$ cat src/rtl/pixel_packer.sv
// -----------------------------------------------------------------------------
// pixel_packer
//
// Upstream feeder for the frame buffer write port. Collects a narrow pixel
// stream into DATA_WIDTH words (first pixel of a word in the LSBs). It drives
// the frame buffer's active-low write enable, one word per write, and enforces
// a fixed frame length of WORDS_PER_FRAME words. Malformed frames (short, long,
// or restarted by an early sof) raise a sticky error flag.
//
// Optional feature macro: PIX_PACK_PAD_EN
//   defined   : a short frame is padded out. The partial word is zero-filled
//               and emitted, then all-zero words follow until the frame holds
//               WORDS_PER_FRAME words. frame_done pulses as for a good frame.
//   undefined : a short frame drops its partial word and returns to waiting
//               for sof. No frame_done, and the FLUSH state is not built.
//
// Ports
//   clk          in   single clock
//   reset        in   asynchronous reset, active low
//   pix_valid_in in   pixel qualifier (active high)
//   sof_in       in   start of frame, qualified by pix_valid_in
//   eof_in       in   end of frame on the last pixel, qualified by pix_valid_in
//   pix_in       in   pixel data [PIX_WIDTH]
//   fb_rdy       in   frame buffer accepts a word this cycle (active high)
//   pix_rdy      out  pixel accepted when pix_valid_in && pix_rdy
//   wr_en_out    out  active-low write enable; data_out valid while low
//   data_out     out  packed word [DATA_WIDTH]
//   word_cnt     out  words transferred in the current frame [CNT_WIDTH]
//   frame_done   out  one-cycle pulse after the last word of a frame transfers
//   frame_err    out  sticky malformed-frame flag, cleared only by reset
// -----------------------------------------------------------------------------
module pixel_packer #(
    parameter int PIX_WIDTH       = 8,
    parameter int DATA_WIDTH      = 32,
    parameter int PIX_PER_WORD    = DATA_WIDTH / PIX_WIDTH,
    parameter int WORDS_PER_FRAME = 500,
    parameter int CNT_WIDTH       = 16
) (
    input  logic                  clk,
    input  logic                  reset,
    input  logic                  pix_valid_in,
    input  logic                  sof_in,
    input  logic                  eof_in,
    input  logic [PIX_WIDTH-1:0]  pix_in,
    input  logic                  fb_rdy,
    output logic                  pix_rdy,
    output logic                  wr_en_out,
    output logic [DATA_WIDTH-1:0] data_out,
    output logic [CNT_WIDTH-1:0]  word_cnt,
    output logic                  frame_done,
    output logic                  frame_err
);

    localparam int LANE_W = (PIX_PER_WORD > 1) ? $clog2(PIX_PER_WORD) : 1;
    localparam logic [LANE_W-1:0]    LAST_LANE   = LANE_W'(PIX_PER_WORD - 1);
    localparam logic [CNT_WIDTH-1:0] FRAME_WORDS = CNT_WIDTH'(WORDS_PER_FRAME);
    localparam logic [CNT_WIDTH-1:0] LAST_CNT    = CNT_WIDTH'(WORDS_PER_FRAME - 1);

`ifdef PIX_PACK_PAD_EN
    typedef enum logic [1:0] {
        WAIT_SOF,
        PACK,
        FLUSH
    } state_t;
`else
    typedef enum logic [0:0] {
        WAIT_SOF,
        PACK
    } state_t;
`endif

    state_t                  state, state_n;
    logic [LANE_W-1:0]       lane, lane_n;
    logic [DATA_WIDTH-1:0]   pack_buf, buf_n;
    logic [CNT_WIDTH-1:0]    words_made, made_n;
    logic                    out_valid;

    logic                    hold_free;
    logic                    transfer;
    logic                    accept;
    logic                    restart;
    logic                    load;
    logic [DATA_WIDTH-1:0]   load_data;
    logic                    err_set;

    logic [LANE_W-1:0]       eff_lane;
    logic [DATA_WIDTH-1:0]   eff_buf;
    logic [CNT_WIDTH-1:0]    eff_made;
    logic [DATA_WIDTH-1:0]   merged;
    logic [CNT_WIDTH-1:0]    made_inc;
    logic [CNT_WIDTH-1:0]    flush_inc;

    assign wr_en_out = !out_valid;

    // The holding register can take a new word when it is empty or its word
    // leaves this cycle. Only the pixel that would complete a word has to wait
    // for that; pixels filling lower lanes are always taken.
    always_comb begin
        hold_free = !out_valid || fb_rdy;
        transfer  = out_valid && fb_rdy;
        pix_rdy   = hold_free || (lane != LAST_LANE);
`ifdef PIX_PACK_PAD_EN
        if (state == FLUSH) begin
            pix_rdy = 1'b0;
        end
`endif
        accept  = pix_valid_in && pix_rdy;
        restart = accept && sof_in;
    end

    // Next-state and packing logic. An accepted sof always starts a fresh
    // frame, so the packing below works on "effective" lane/buffer/word count
    // values that are zeroed on a restart; a 1-pixel sof+eof frame then falls
    // out naturally as a short frame.
    always_comb begin
        state_n   = state;
        lane_n    = lane;
        buf_n     = pack_buf;
        made_n    = words_made;
        load      = 1'b0;
        load_data = pack_buf;
        err_set   = 1'b0;

        eff_lane  = restart ? '0 : lane;
        eff_buf   = restart ? '0 : pack_buf;
        eff_made  = restart ? '0 : words_made;
        merged    = eff_buf;
        merged[int'(eff_lane) * PIX_WIDTH +: PIX_WIDTH] = pix_in;
        made_inc  = eff_made + CNT_WIDTH'(1);
        flush_inc = words_made + CNT_WIDTH'(1);

        if (restart && (state == PACK)) begin
            err_set = 1'b1;
        end

        if (accept && (sof_in || (state == PACK))) begin
            state_n = PACK;
            if (eff_lane == LAST_LANE) begin
                load      = 1'b1;
                load_data = merged;
                lane_n    = '0;
                buf_n     = '0;
                made_n    = made_inc;
                if (made_inc == FRAME_WORDS) begin
                    // Frame is full; a missing eof means the source overran.
                    state_n = WAIT_SOF;
                    if (!eof_in) begin
                        err_set = 1'b1;
                    end
                end else if (eof_in) begin
                    err_set = 1'b1;
`ifdef PIX_PACK_PAD_EN
                    state_n = FLUSH;
`else
                    state_n = WAIT_SOF;
`endif
                end
            end else if (eof_in) begin
                err_set = 1'b1;
                lane_n  = '0;
                made_n  = eff_made;
`ifdef PIX_PACK_PAD_EN
                // Upper lanes of merged are already zero, so it is the
                // zero-filled partial word FLUSH sends first.
                buf_n   = merged;
                state_n = FLUSH;
`else
                buf_n   = '0;
                state_n = WAIT_SOF;
`endif
            end else begin
                lane_n = eff_lane + LANE_W'(1);
                buf_n  = merged;
                made_n = eff_made;
            end
        end

`ifdef PIX_PACK_PAD_EN
        // After the first (possibly partial) pad word pack_buf is zero, so
        // the remaining words are all-zero fill.
        if ((state == FLUSH) && hold_free) begin
            load      = 1'b1;
            load_data = pack_buf;
            buf_n     = '0;
            made_n    = flush_inc;
            if (flush_inc == FRAME_WORDS) begin
                state_n = WAIT_SOF;
            end
        end
`endif
    end

    always_ff @(posedge clk or negedge reset) begin
        if (!reset) begin
            state <= WAIT_SOF;
        end else begin
            state <= state_n;
        end
    end

    // Datapath registers. A newly loaded word takes precedence over clearing
    // out_valid, which gives back-to-back words when fb_rdy stays high. An
    // accepted sof zeroes word_cnt even if a word transfers in the same cycle.
    always_ff @(posedge clk or negedge reset) begin
        if (!reset) begin
            lane       <= '0;
            pack_buf   <= '0;
            words_made <= '0;
            out_valid  <= 1'b0;
            data_out   <= '0;
            word_cnt   <= '0;
            frame_done <= 1'b0;
            frame_err  <= 1'b0;
        end else begin
            lane       <= lane_n;
            pack_buf   <= buf_n;
            words_made <= made_n;
            if (load) begin
                out_valid <= 1'b1;
                data_out  <= load_data;
            end else if (transfer) begin
                out_valid <= 1'b0;
            end
            if (restart) begin
                word_cnt <= '0;
            end else if (transfer) begin
                word_cnt <= word_cnt + CNT_WIDTH'(1);
            end
            frame_done <= transfer && (word_cnt == LAST_CNT);
            if (err_set) begin
                frame_err <= 1'b1;
            end
        end
    end

endmodule

$ cat config.mk
export PLATFORM = asap7
export DESIGN_NAME = pixel_packer
export DESIGN_NICKNAME = d
export VERILOG_FILES = /design/src/rtl/pixel_packer.sv
export SDC_FILE = /design/constraint.sdc
export NUM_CORES = 1
export LEC_CHECK = 0
export BUFFER_PORTS_ARGS = -buffer_cell BUFx3_ASAP7_75t_R
export CELL_PAD_IN_SITES_DETAIL_PLACEMENT = 1
export CELL_PAD_IN_SITES_GLOBAL_PLACEMENT = 1
export CORE_ASPECT_RATIO = 0.8
export CORE_MARGIN = 0.75
export CORE_UTILIZATION = 36
export CORNER = TC
export CTS_BUF_LIST = BUFx4_ASAP7_75t_R BUFx8_ASAP7_75t_R
export DETAILED_ROUTE_END_ITERATION = 16
export PLACE_DENSITY = 0.71
export SYNTH_ARGS = -nofsm -noshare
export SYNTH_HDL_FRONTEND = slang
export SYNTH_SLANG_ARGS = --single-unit
$ cat constraint.sdc
# times in ps, capacitances in fF
create_clock -name clk -period 428 [get_ports clk]
set_input_delay 21.4 -clock clk [delete_from_list [all_inputs] [get_ports clk]]
set_output_delay 21.4 -clock clk [all_outputs]
set_load 0.5 [all_outputs]
==> Implementation_results.wiki, run 1 <==
{| class="wikitable"
! Metric !! Value
|-
| All-layer global routing usage || 8.14%
|-
| FF/Latch Area || 35.6 µm²
|-
| Power density cells || around 6700 mW/mm²
|-
| Setup ws final || 43.6 ps
|-
| Number of failing hold endpoints at the final stage || 0
|-
| Synth cell types || 31
|-
| Vias per Instance || 6.64
|-
| Clock latency of the later-clocked register in the worst-skew pair || 68 ps
|-
| Dominant cells by area after synthesis || DFFASRHQNx1_ASAP7_75t_R, INVx1_ASAP7_75t_R, OA21x2_ASAP7_75t_R
|-
| Actual transition at the worst max-transition pin || 227 ps
|-
| Count of clock tree sinks || 94
|-
| Count of final max-slew check failures || 0
|-
| Syn Inst Count || 468
|-
| Switching power total || around 0.19 mW
|-
| ANT cells || 0
|-
| Initial Utilization || 36.5%
|-
| Number of input and output port buffers inserted || 65
|-
| Final number of setup-violating endpoints || 0
|-
| Placed cell area || roughly 80 µm²
|-
| Die X-Extent || between 15 and 20 µm
|-
| CTS tree || done
|-
| Total Power || ~0.56 mW
|-
| H-tree level count || 3
|-
| Fraction of power consumed by combinational cells || 30.4%
|-
| Most common cell in the synthesized netlist || DFFASRHQNx1_ASAP7_75t_R
|-
| Residual overflow from global routing || 0
|-
| Lkg Pwr || 62.4 nW
|-
| Slew headroom || 29.0%
|-
| Vertical extent of the die || roughly 14 µm
|-
| Syn Std Cell Area || slightly below 70 µm²
|-
| Router iterations before antenna repair || 4
|-
| Main flop type after synthesis || DFFASRHQNx1_ASAP7_75t_R
|-
| Inserted Clock Buffers || 9
|-
| Number of register bits inferred by synthesis || 94
|-
| First-pass GRT wire length || 2430 µm
|-
| Clock tree root driver cell || BUFx4_ASAP7_75t_R
|-
| Number of gates given a new drive strength after cts || 0
|-
| Wire length on M4 || between 150 and 200 µm
|-
| Clock network fraction of total power || 24.8%
|-
| Final weighted congestion in routability-driven placement || 0.533
|-
| Avg Cell Area, Syn || ~0.15 µm²
|-
| Antenna violation net count after detailed routing || 0
|-
| Proportion of netlist area held by the largest area contributor || 52.2%
|-
| Arrival time worst endpoint || around 430 ps
|-
| Number of DRC violations after detailed routing || 0
|-
| Leading post-synthesis cells by instance count || DFFASRHQNx1_ASAP7_75t_R, INVx1_ASAP7_75t_R, NAND2x1_ASAP7_75t_R
|-
| Routed wl M3 || 705 µm
|-
| Fill cell total of the finished layout || 1224
|-
| Final worst path period need || 384 ps
|-
| Multi-input gate area || 26.9 µm²
|-
| Peak clock frequency supported by timing || 2600 MHz
|-
| CP max FO || 5
|-
| Synth-to-layout area growth || 22.8%
|-
| Core Area || about 190 µm²
|-
| Max VDD drop || 2.32 mV
|-
| Maximum number of buffers from clock root to sink || 2
|-
| Routed wire length || 1510 µm
|-
| Outcome || complete, no violations
|-
| Average wire per cell in the routed design || 2.02 µm
|-
| HP Class || primary input to flop
|-
| Setup skew after layout || 5.38 ps
|-
| Max capacitance violation total || 0
|-
| Setup slack at placement || 50.0 ps
|-
| Seq/Total Area, Yosys || 52.2%
|-
| Number of nets in the layout || 665
|-
| Layout cell share with drive strength beyond 1 || 29.9%
|-
| M2 Wirelength || roughly 610 µm
|-
| Share of total power in sequential cells || 44.8%
|-
| Site row count || 45
|-
| Maximum number of pins on one net before global-route repair || 49
|-
| Final worst-path cycle share || 89.8%
|-
| Yosys top cell by area || DFFASRHQNx1_ASAP7_75t_R
|-
| Unrepaired setup endpoints after global routing || false
|-
| I/O pins || between 60 and 70
|-
| Number of global-route vias before repair || 4711
|-
| Fin Hold WS || 3.53 ps
|-
| Post-synthesis async set-or-reset flop share || 100%
|-
| Endpoint type of the worst setup path || flop
|-
| Synth Warn # || 1
|-
| Worst-path clk slew || 30 ps
|-
| Total via count after detailed routing || 4949
|-
| Final instance area || between 80 and 90 µm²
|-
| Full die area || ~230 µm²
|-
| Path type of the worst setup path || flop to flop
|-
| Worst endpoint required time || ~480 ps
|-
| Internal power || 0.375 mW
|-
| Post-route setup TNS || 0 ps
|-
| Type of element launching the critical path || flop
|-
| Drt first-iter violations || 103
|-
| Fraction of power spent switching nets || 33.1%
|-
| Total half-perimeter wirelength after legalization and detailed placement || 1030 µm
|}
## worst max-delay path, stage by stage, from the launching register on
cell and delay (ps):
DFFASRHQNx1_ASAP7_75t_R 78, OR5x1_ASAP7_75t_R 68, OR5x1_ASAP7_75t_R 54, XNOR2x2_ASAP7_75t_R 32, AND4x1_ASAP7_75t_R 31, AND5x1_ASAP7_75t_R 51, XNOR2x1_ASAP7_75t_R 25, AO221x1_ASAP7_75t_R 25
## state kept, by name, summed over array words and instances (netlist names)
signal	flops
word_cnt	16
frame_err	1
words_made	16
state	1
frame_done	1
lane	2
pack_buf	24
out_valid	1
data_out	32
## layout by cell type, fill, tap and decap left out, types with 3 or more instances in the layout
cell	n
BUFx4_ASAP7_75t_R	9
OR4x1_ASAP7_75t_R	12
AND4x1_ASAP7_75t_R	8
OR2x2_ASAP7_75t_R	11
DFFASRHQNx1_ASAP7_75t_R	94
OAI21x1_ASAP7_75t_R	11
OAI22x1_ASAP7_75t_R	3
AND3x1_ASAP7_75t_R	31
OR5x1_ASAP7_75t_R	4
NOR2x1_ASAP7_75t_R	8
TIEHIx1_ASAP7_75t_R	94
INVx1_ASAP7_75t_R	90
BUFx6f_ASAP7_75t_R	3
NAND2x1_ASAP7_75t_R	36
AO32x1_ASAP7_75t_R	23
AOI211x1_ASAP7_75t_R	3
XNOR2x2_ASAP7_75t_R	8
AO21x1_ASAP7_75t_R	18
XNOR2x1_ASAP7_75t_R	3
BUFx3_ASAP7_75t_R	72
OR3x1_ASAP7_75t_R	15
XOR2x2_ASAP7_75t_R	4
OA21x2_ASAP7_75t_R	33
BUFx2_ASAP7_75t_R	28
AND2x2_ASAP7_75t_R	16
## power by group through the flow
stage          Clock [mW]  Combinational, mW  Sequential (mW)
3_5_place_dp            0              0.166            0.258
2_1_floorplan           0             0.0950            0.256
4_1_cts             0.142              0.172            0.252
6_report            0.139              0.170            0.251
5_1_grt             0.150              0.181            0.254
3_3_place_gp            0              0.165            0.257
## metrics by stage
step,instances,util (%)
CTS,744,44.8
finish,745,44.9
detailed placement,702,42.8
global route,745,44.9
global placement,702,42.8
floorplan,561,-
## area by class of cell
class / count / share of cell area, %
Inverter: 90 / 4.69
Tie cell: 94 / 4.90
Timing Repair Buffer: 103 / 10.5
Clock buffer: 9 / 1.10
Tap cell: 90 / 3.13
Multi-Input combinational cell: 259 / 32.1
Sequential cell: 94 / 42.5
Clock inverter: 6 / 1.15
## metal layers
metal  vias to the layer above  GRT usage [%]  part of all wire (%)
M3                         256           15.3                    47
M7                           -              0                     0
M1                        1823              -                     -
M5                           0           1.35                   1.7
M6                           0              0                     0
M2                        2832           19.6                    41
M4                          38           3.78                    11
## path summary, 6_finish.rpt
check | from | end | slack (ps) | cells past startpoint
worst max register to register | words_made[2]$_DFFE_PN0P_ | frame_err$_DFFE_PN0P_ | 44 | 7
worst max-delay path | words_made[2]$_DFFE_PN0P_ | frame_err$_DFFE_PN0P_ | 44 | 7
max in group asynchronous | reset | pack_buf[1]$_DFFE_PN0P_ | 327 | 4
min in group asynchronous | reset | data_out[0]$_DFFE_PN0P_ | 4 | 4
worst min register to register | pack_buf[22]$_DFFE_PN0P_ | data_out[22]$_DFFE_PN0P_ | 62 | 2
worst min-delay path | pix_in[0] | data_out[24]$_DFFE_PN0P_ | 4 | 4
## logic make-up (layout without fill, tap and decap cells)
group,after synthesis,in the layout,share of synthesized area (%)
other,1,94,0.0640
AOI/OAI and AO/OA,100,100,16.6
and+or+nand+nor,144,144,19.2
DFF,94,94,52.2
xor gates and xnor gates,15,15,3.59
buffers and inverters,114,208,8.39
## timing repair
item,4_1_cts,5_1_grt
setup buffers,0,0
endpoints found under the hold margin,80,1
hold buffers,27,1
Note: power is estimated with default switching activity, not from simulation.
==> run 2, diff against run 1 <==
Settings changed: PLACE_DENSITY 0.71 to default, PLACE_DENSITY_LB_ADDON from default to 0.1.
Clock period 428 ps to 380 ps, I/O delays scaled along.
==> Implementation_results.wiki, run 2 (synthesis gave the netlist of run 1 again) <==
{| class="wikitable"
! Metric !! Value
|-
| Synth-to-layout area growth || 25.6%
|-
| Final Non-Filler Cells || 768
|-
| Number of failing hold endpoints at the final stage || 0
|-
| Clock tree root driver cell || BUFx4_ASAP7_75t_R
|-
| Most used cells in the layout excluding fill and tap cells || DFFASRHQNx1_ASAP7_75t_R, TIEHIx1_ASAP7_75t_R, INVx1_ASAP7_75t_R, BUFx3_ASAP7_75t_R, NAND2x1_ASAP7_75t_R
|-
| First-pass GRT wire length || 2430 µm
|-
| Initial Utilization || between 30% and 40%
|-
| Reg with most FFs || data_out
|-
| Drt first-iter violations || approximately 150
|-
| Number of global-route vias before repair || 4736
|-
| Fin Hold WS || 6.64 ps
|-
| Number of gates given a new drive strength after cts || 0
|-
| Largest register FFs || 32
|-
| Fraction of power spent switching nets || 33.2%
|-
| Power density cells || 7570 mW/mm²
|-
| Router iterations before antenna repair || 3
|-
| Max VDD drop || approximately 3.7 mV
|-
| Path type of the worst setup path || flop to flop
|-
| I/O pins || 66
|-
| Largest registers in the final layout || data_out x32, pack_buf x24
|-
| Worst-path clk slew || 30 ps
|-
| Full die area || about 230 µm²
|-
| Fill cell total of the finished layout || 1258
|-
| Fraction of power consumed by combinational cells || 29.6%
|-
| Vertical extent of the die || 13.8 µm
|-
| Core Area || 187 µm²
|-
| Vias per Instance || 6.41
|-
| Number of input and output port buffers inserted || 65
|-
| Worst endpoint required time || 431 ps
|-
| Clock network fraction of total power || 26.8%
|-
| Inserted Clock Buffers || 9
|-
| Routed wire length || 1510 µm
|-
| Crit path max-delay family || simple AND/OR/NAND/NOR gates
|-
| M2 Wirelength || 615 µm
|-
| Slew headroom || 24.7%
|-
| CP max stage delay || 74 ps
|-
| Antenna violation net count after detailed routing || 0
|-
| Total via count after detailed routing || 4921
|-
| ANT cells || 0
|-
| Final worst path period need || 358 ps
|-
| Cells along the critical path || OR5x1 -> OR5x1 -> XNOR2x2 -> AND4x1 -> AND5x1 -> XNOR2x1 -> AO221x1
|-
| Arrival time worst endpoint || 409 ps
|-
| Type of element launching the critical path || flop
|-
| Max capacitance violation total || 0
|-
| Final Util || about 46%
|-
| Setup ws final || 22.5 ps
|-
| Number of nets in the layout || 687
|-
| Hold-fix buffers at CTS || 32
|-
| All-layer global routing usage || 8.19%
|-
| CTS tree || done
|-
| Average wire per cell in the routed design || 1.97 µm
|-
| Wire length on M4 || 107 µm
|-
| Die X-Extent || 16.9 µm
|-
| Actual transition at the worst max-transition pin || 241 ps
|-
| Final instance area || 85.8 µm²
|-
| Maximum number of buffers from clock root to sink || 2
|-
| Placed cell area || 81.4 µm²
|-
| Clock latency of the later-clocked register in the worst-skew pair || 68 ps
|-
| Final worst-path cycle share || 94.1%
|-
| Number of DRC violations after detailed routing || 0
|-
| CP max FO || 4
|-
| Peak clock frequency supported by timing || 2800 MHz
|-
| Cell count after placement || 718
|-
| Routed wl M3 || 758 µm
|-
| Total Power || 0.650 mW
|-
| Count of final max-slew check failures || 0
|-
| Count of clock tree sinks || 94
|-
| Site row count || 45
|-
| Maximum number of pins on one net before global-route repair || 56
|-
| Setup slack at placement || 27.0 ps
|-
| Unrepaired setup endpoints after global routing || false
|-
| Final number of setup-violating endpoints || 0
|-
| Total half-perimeter wirelength after legalization and detailed placement || 1070 µm
|-
| Number of buffer and inverter stages on the critical path || 0
|-
| Share of total power in sequential cells || roughly 44%
|-
| Post CTS Setup Buffer Count || 0
|-
| Final weighted congestion in routability-driven placement || 0.556
|-
| Outcome || complete, no violations
|-
| Switching power total || 0.216 mW
|-
| Endpoint type of the worst setup path || flop
|-
| Internal power || 0.434 mW
|-
| Layout cell share with drive strength beyond 1 || 32.3%
|-
| Post-route setup TNS || 0 ps
|-
| HP Class || primary input to flop
|-
| Lkg Pwr || 66.5 nW
|-
| Residual overflow from global routing || 0
|-
| CP most frequent cell || OR5x1_ASAP7_75t_R
|-
| H-tree level count || 3
|-
| Setup skew after layout || roughly 4.5 ps
|-
| Cell with the largest stage delay on the worst path || DFFASRHQNx1_ASAP7_75t_R
|}
-- run 2: cell count changes in the layout (fill, tap and decap cells not counted), sizes merged --
cell,change
INV,+1
BUF,+23
CKINVDC,-1
-- run 2: routing by layer --
layer  up-vias  global-route usage [%]  share of wire (%)
M2        2799                    18.7                 41
M3         208                    16.5                 50
M4          44                    3.01                7.1
M5           0                    1.80                2.0
M7           -                       0                  0
M6           0                       0                  0
M1        1870                       -                  -
-- run 2: tightest hold or removal path, delay by kind of cell --
kind / cells / cell delay, ps
compound gates: 1 / 21
buf+inv: 3 / 53
-- run 2: power by group through the flow --
| stage | Sequential, mW | Combinational, mW | Clock [mW] |
|---|---|---|---|
| 4_1_cts | 0.284 | 0.194 | 0.179 |
| 6_report | 0.283 | 0.192 | 0.174 |
| 3_5_place_dp | 0.291 | 0.187 | 0 |
| 5_1_grt | 0.286 | 0.204 | 0.188 |
| 3_3_place_gp | 0.290 | 0.186 | 0 |
| 2_1_floorplan | 0.289 | 0.107 | 0 |
-- run 2: path summary, 6_finish.rpt --
| path | startpoint | end | slack [ps] | cells after the start |
|---|---|---|---|---|
| max | words_made[0]$_DFFE_PN0P_ | frame_err$_DFFE_PN0P_ | 22 | 7 |
| min | pix_in[2] | pack_buf[18]$_DFFE_PN0P_ | 7 | 4 |
| max reg2reg | words_made[0]$_DFFE_PN0P_ | frame_err$_DFFE_PN0P_ | 22 | 7 |
| min reg2reg | pack_buf[18]$_DFFE_PN0P_ | data_out[18]$_DFFE_PN0P_ | 63 | 2 |
| max in group asynchronous | reset | data_out[15]$_DFFE_PN0P_ | 270 | 5 |
| min in group asynchronous | reset | words_made[0]$_DFFE_PN0P_ | 9 | 5 |
-- run 2: area by class of cell --
cell class | count | area [µm²] | share of cell area, %
clock buffer | 10 | 1.09 | 1.27
clock inverter | 6 | 0.846 | 0.985
inverter | 90 | 3.94 | 4.59
multi-input combinational | 259 | 26.9 | 31.4
sequential | 94 | 35.6 | 41.5
tap | 90 | 2.62 | 3.06
tie | 94 | 4.11 | 4.79
timing repair buffer | 125 | 10.7 | 12.4
==> run 3, diff against run 2 <==
Settings changed: BUFFER_PORTS_ARGS -buffer_cell BUFx3_ASAP7_75t_R to default, DONT_BUFFER_PORTS from default to 1.
==> Implementation_results.wiki, run 3 (synthesis gave the netlist of run 1 again) <==
{| class="wikitable"
! Metric !! Value
|-
| Final worst path period need || 359 ps
|-
| Worst endpoint required time || 432 ps
|-
| Final Non-Filler Cells || 714
|-
| Maximum number of pins on one net before global-route repair || 95
|-
| Endpoint type of the worst setup path || flop
|-
| Largest registers in the final layout || data_out x32, pack_buf x24
|-
| Setup skew after layout || 5.15 ps
|-
| Max capacitance violation total || 0
|-
| Routed wire length || 1500 µm
|-
| Total half-perimeter wirelength after legalization and detailed placement || 1010 µm
|-
| Number of buffer and inverter stages on the critical path || 2
|-
| Number of DRC violations after detailed routing || 0
|-
| HP Class || primary input to flop
|-
| Unrepaired setup endpoints after global routing || false
|-
| Crit path max-delay family || simple AND/OR/NAND/NOR gates
|-
| Placed cell area || 75.3 µm²
|-
| Number of global-route vias before repair || approximately 4500
|-
| Full die area || 234 µm²
|-
| Final number of setup-violating endpoints || 0
|-
| Max VDD drop || approximately 2.4 mV
|-
| Post-route setup TNS || 0 ps
|-
| ANT cells || 0
|-
| Final worst-path cycle share || a little over nine tenths
|-
| Number of nets in the layout || 633
|-
| Drt first-iter violations || 127
|-
| Total Power || 0.594 mW
|-
| Wire length on M4 || approximately 110 µm
|-
| Routed wl M3 || 724 µm
|-
| Lkg Pwr || 57.1 nW
|-
| H-tree level count || 3
|-
| Number of failing hold endpoints at the final stage || 0
|-
| Core Area || 187 µm²
|-
| Clock latency of the later-clocked register in the worst-skew pair || 68 ps
|-
| Residual overflow from global routing || 0
|-
| Cell with the largest stage delay on the worst path || DFFASRHQNx1_ASAP7_75t_R
|-
| Final weighted congestion in routability-driven placement || 0.541
|-
| Fin Hold WS || about 5 ps
|-
| Antenna violation net count after detailed routing || 0
|-
| Router iterations before antenna repair || 4
|-
| Cells along the critical path || OR5x1 -> BUFx3 -> AO211x2 -> OR3x1 -> OR4x1 -> AND5x1 -> NOR2x1 -> AO21x1 -> BUFx2
|-
| Cell count after placement || 649
|-
| Vertical extent of the die || 13.8 µm
|-
| Clock tree root driver cell || BUFx4_ASAP7_75t_R
|-
| Worst-path clk slew || 29 ps
|-
| Inserted Clock Buffers || 9
|-
| All-layer global routing usage || 8.08%
|-
| Slew headroom || 47.6%
|-
| Average wire per cell in the routed design || 2.10 µm
|-
| Final instance area || 81.0 µm²
|-
| Reg with most FFs || data_out
|-
| Largest register FFs || 32
|-
| Vias per Instance || between 6 and 7
|-
| Number of input and output port buffers inserted || 0
|-
| Site row count || 45
|-
| Power density cells || 7340 mW/mm²
|-
| CP max FO || 5
|-
| Count of final max-slew check failures || 0
|-
| Fill cell total of the finished layout || 1204
|-
| Type of element launching the critical path || flop
|-
| Initial Utilization || between 30% and 40%
|-
| First-pass GRT wire length || 2390 µm
|-
| Arrival time worst endpoint || about 410 ps
|-
| CP max stage delay || between 60 and 70 ps
|-
| Count of clock tree sinks || 94
|-
| Layout cell share with drive strength beyond 1 || a little over a quarter
|-
| Peak clock frequency supported by timing || 2780 MHz
|-
| Maximum number of buffers from clock root to sink || 2
|-
| Most used cells in the layout excluding fill and tap cells || DFFASRHQNx1_ASAP7_75t_R, TIEHIx1_ASAP7_75t_R, INVx1_ASAP7_75t_R, BUFx2_ASAP7_75t_R, NAND2x1_ASAP7_75t_R
|-
| Path type of the worst setup path || flop to flop
|-
| I/O pins || 66
|-
| M2 Wirelength || 623 µm
|-
| Outcome || complete, no violations
|-
| Synth-to-layout area growth || 18.5%
|-
| Total via count after detailed routing || 4658
|-
| Die X-Extent || between 15 and 20 µm
|-
| Actual transition at the worst max-transition pin || between 150 and 200 ps
|-
| CTS tree || done
|}
[run 3: changes by cell type in the layout (fill, tap and decap cells not counted), sizes merged]
cell / delta
BUF: -53
INV: -1
[run 3: repair_timing]
action                                 in CTS  in global routing
setup buffers                               0                  1
endpoints found under the hold margin     131                  5
setup endpoints to repair                   0                  2
hold buffers                               43                  5
[run 3: worst paths after layout]
kind | from | endpoint | slack [ps] | depth (start not counted)
hold reg to reg | pack_buf[16]$_DFFE_PN0P_ | data_out[16]$_DFFE_PN0P_ | 64 | 2
hold / removal | pix_in[5] | data_out[29]$_DFFE_PN0P_ | 5 | 4
min in group asynchronous | reset | words_made[9]$_DFFE_PN0P_ | 11 | 4
setup reg to reg | words_made[4]$_DFFE_PN0P_ | state$_DFFE_PN0P_ | 21 | 9
setup / recovery | words_made[4]$_DFFE_PN0P_ | state$_DFFE_PN0P_ | 21 | 9
max in group asynchronous | reset | pack_buf[14]$_DFFE_PN0P_ | 311 | 4
[run 3: where the power goes]
group	switching (mW)	internal [mW]	leakage [nW]
combinational	0.0738	0.0648	41.1
clock	0.108	0.0647	2.07
sequential	0.0189	0.264	14.0
total	0.200	0.394	57.1
[run 3: per-stage QoR]
stage | setup slack [ps] | util [%]
floorplan | 17.2 | -
global route | 10.9 | 43.3
global placement | 30.7 | 40.2
finish | 20.9 | 43.3
CTS | 8.84 | 43.1
detailed placement | 27.0 | 40.2
[run 3: layout make-up]
cell class / count / area, µm² / area share, %
Clock buffer: 11 / 1.20 / 1.48
Clock inverter: 5 / 0.729 / 0.900
Tap cell: 90 / 2.62 / 3.24
Multi-Input combinational cell: 259 / 26.9 / 33.2
Timing Repair Buffer: 71 / 5.83 / 7.20
Inverter: 90 / 3.94 / 4.86
Tie cell: 94 / 4.11 / 5.08
Sequential cell: 94 / 35.6 / 44.0
[run 3: worst reg2reg max path, stage delays in order, from the launching register on]
cell and delay [ps]:
DFFASRHQNx1_ASAP7_75t_R 67, OR5x1_ASAP7_75t_R 57, BUFx3_ASAP7_75t_R 26, AO211x2_ASAP7_75t_R 29
OR3x1_ASAP7_75t_R 45, OR4x1_ASAP7_75t_R 43, AND5x1_ASAP7_75t_R 29, NOR2x1_ASAP7_75t_R 13
AO21x1_ASAP7_75t_R 17, BUFx2_ASAP7_75t_R 18
[run 3: layer usage]
layer	global-route usage (%)	part of all wire (%)	vias up
M5	1.89	2.7	0
M3	15.7	48	200
M2	18.8	42	2653
M4	3.20	7.5	44
M7	0	0	-
M6	0	0	0
M1	-	-	1761
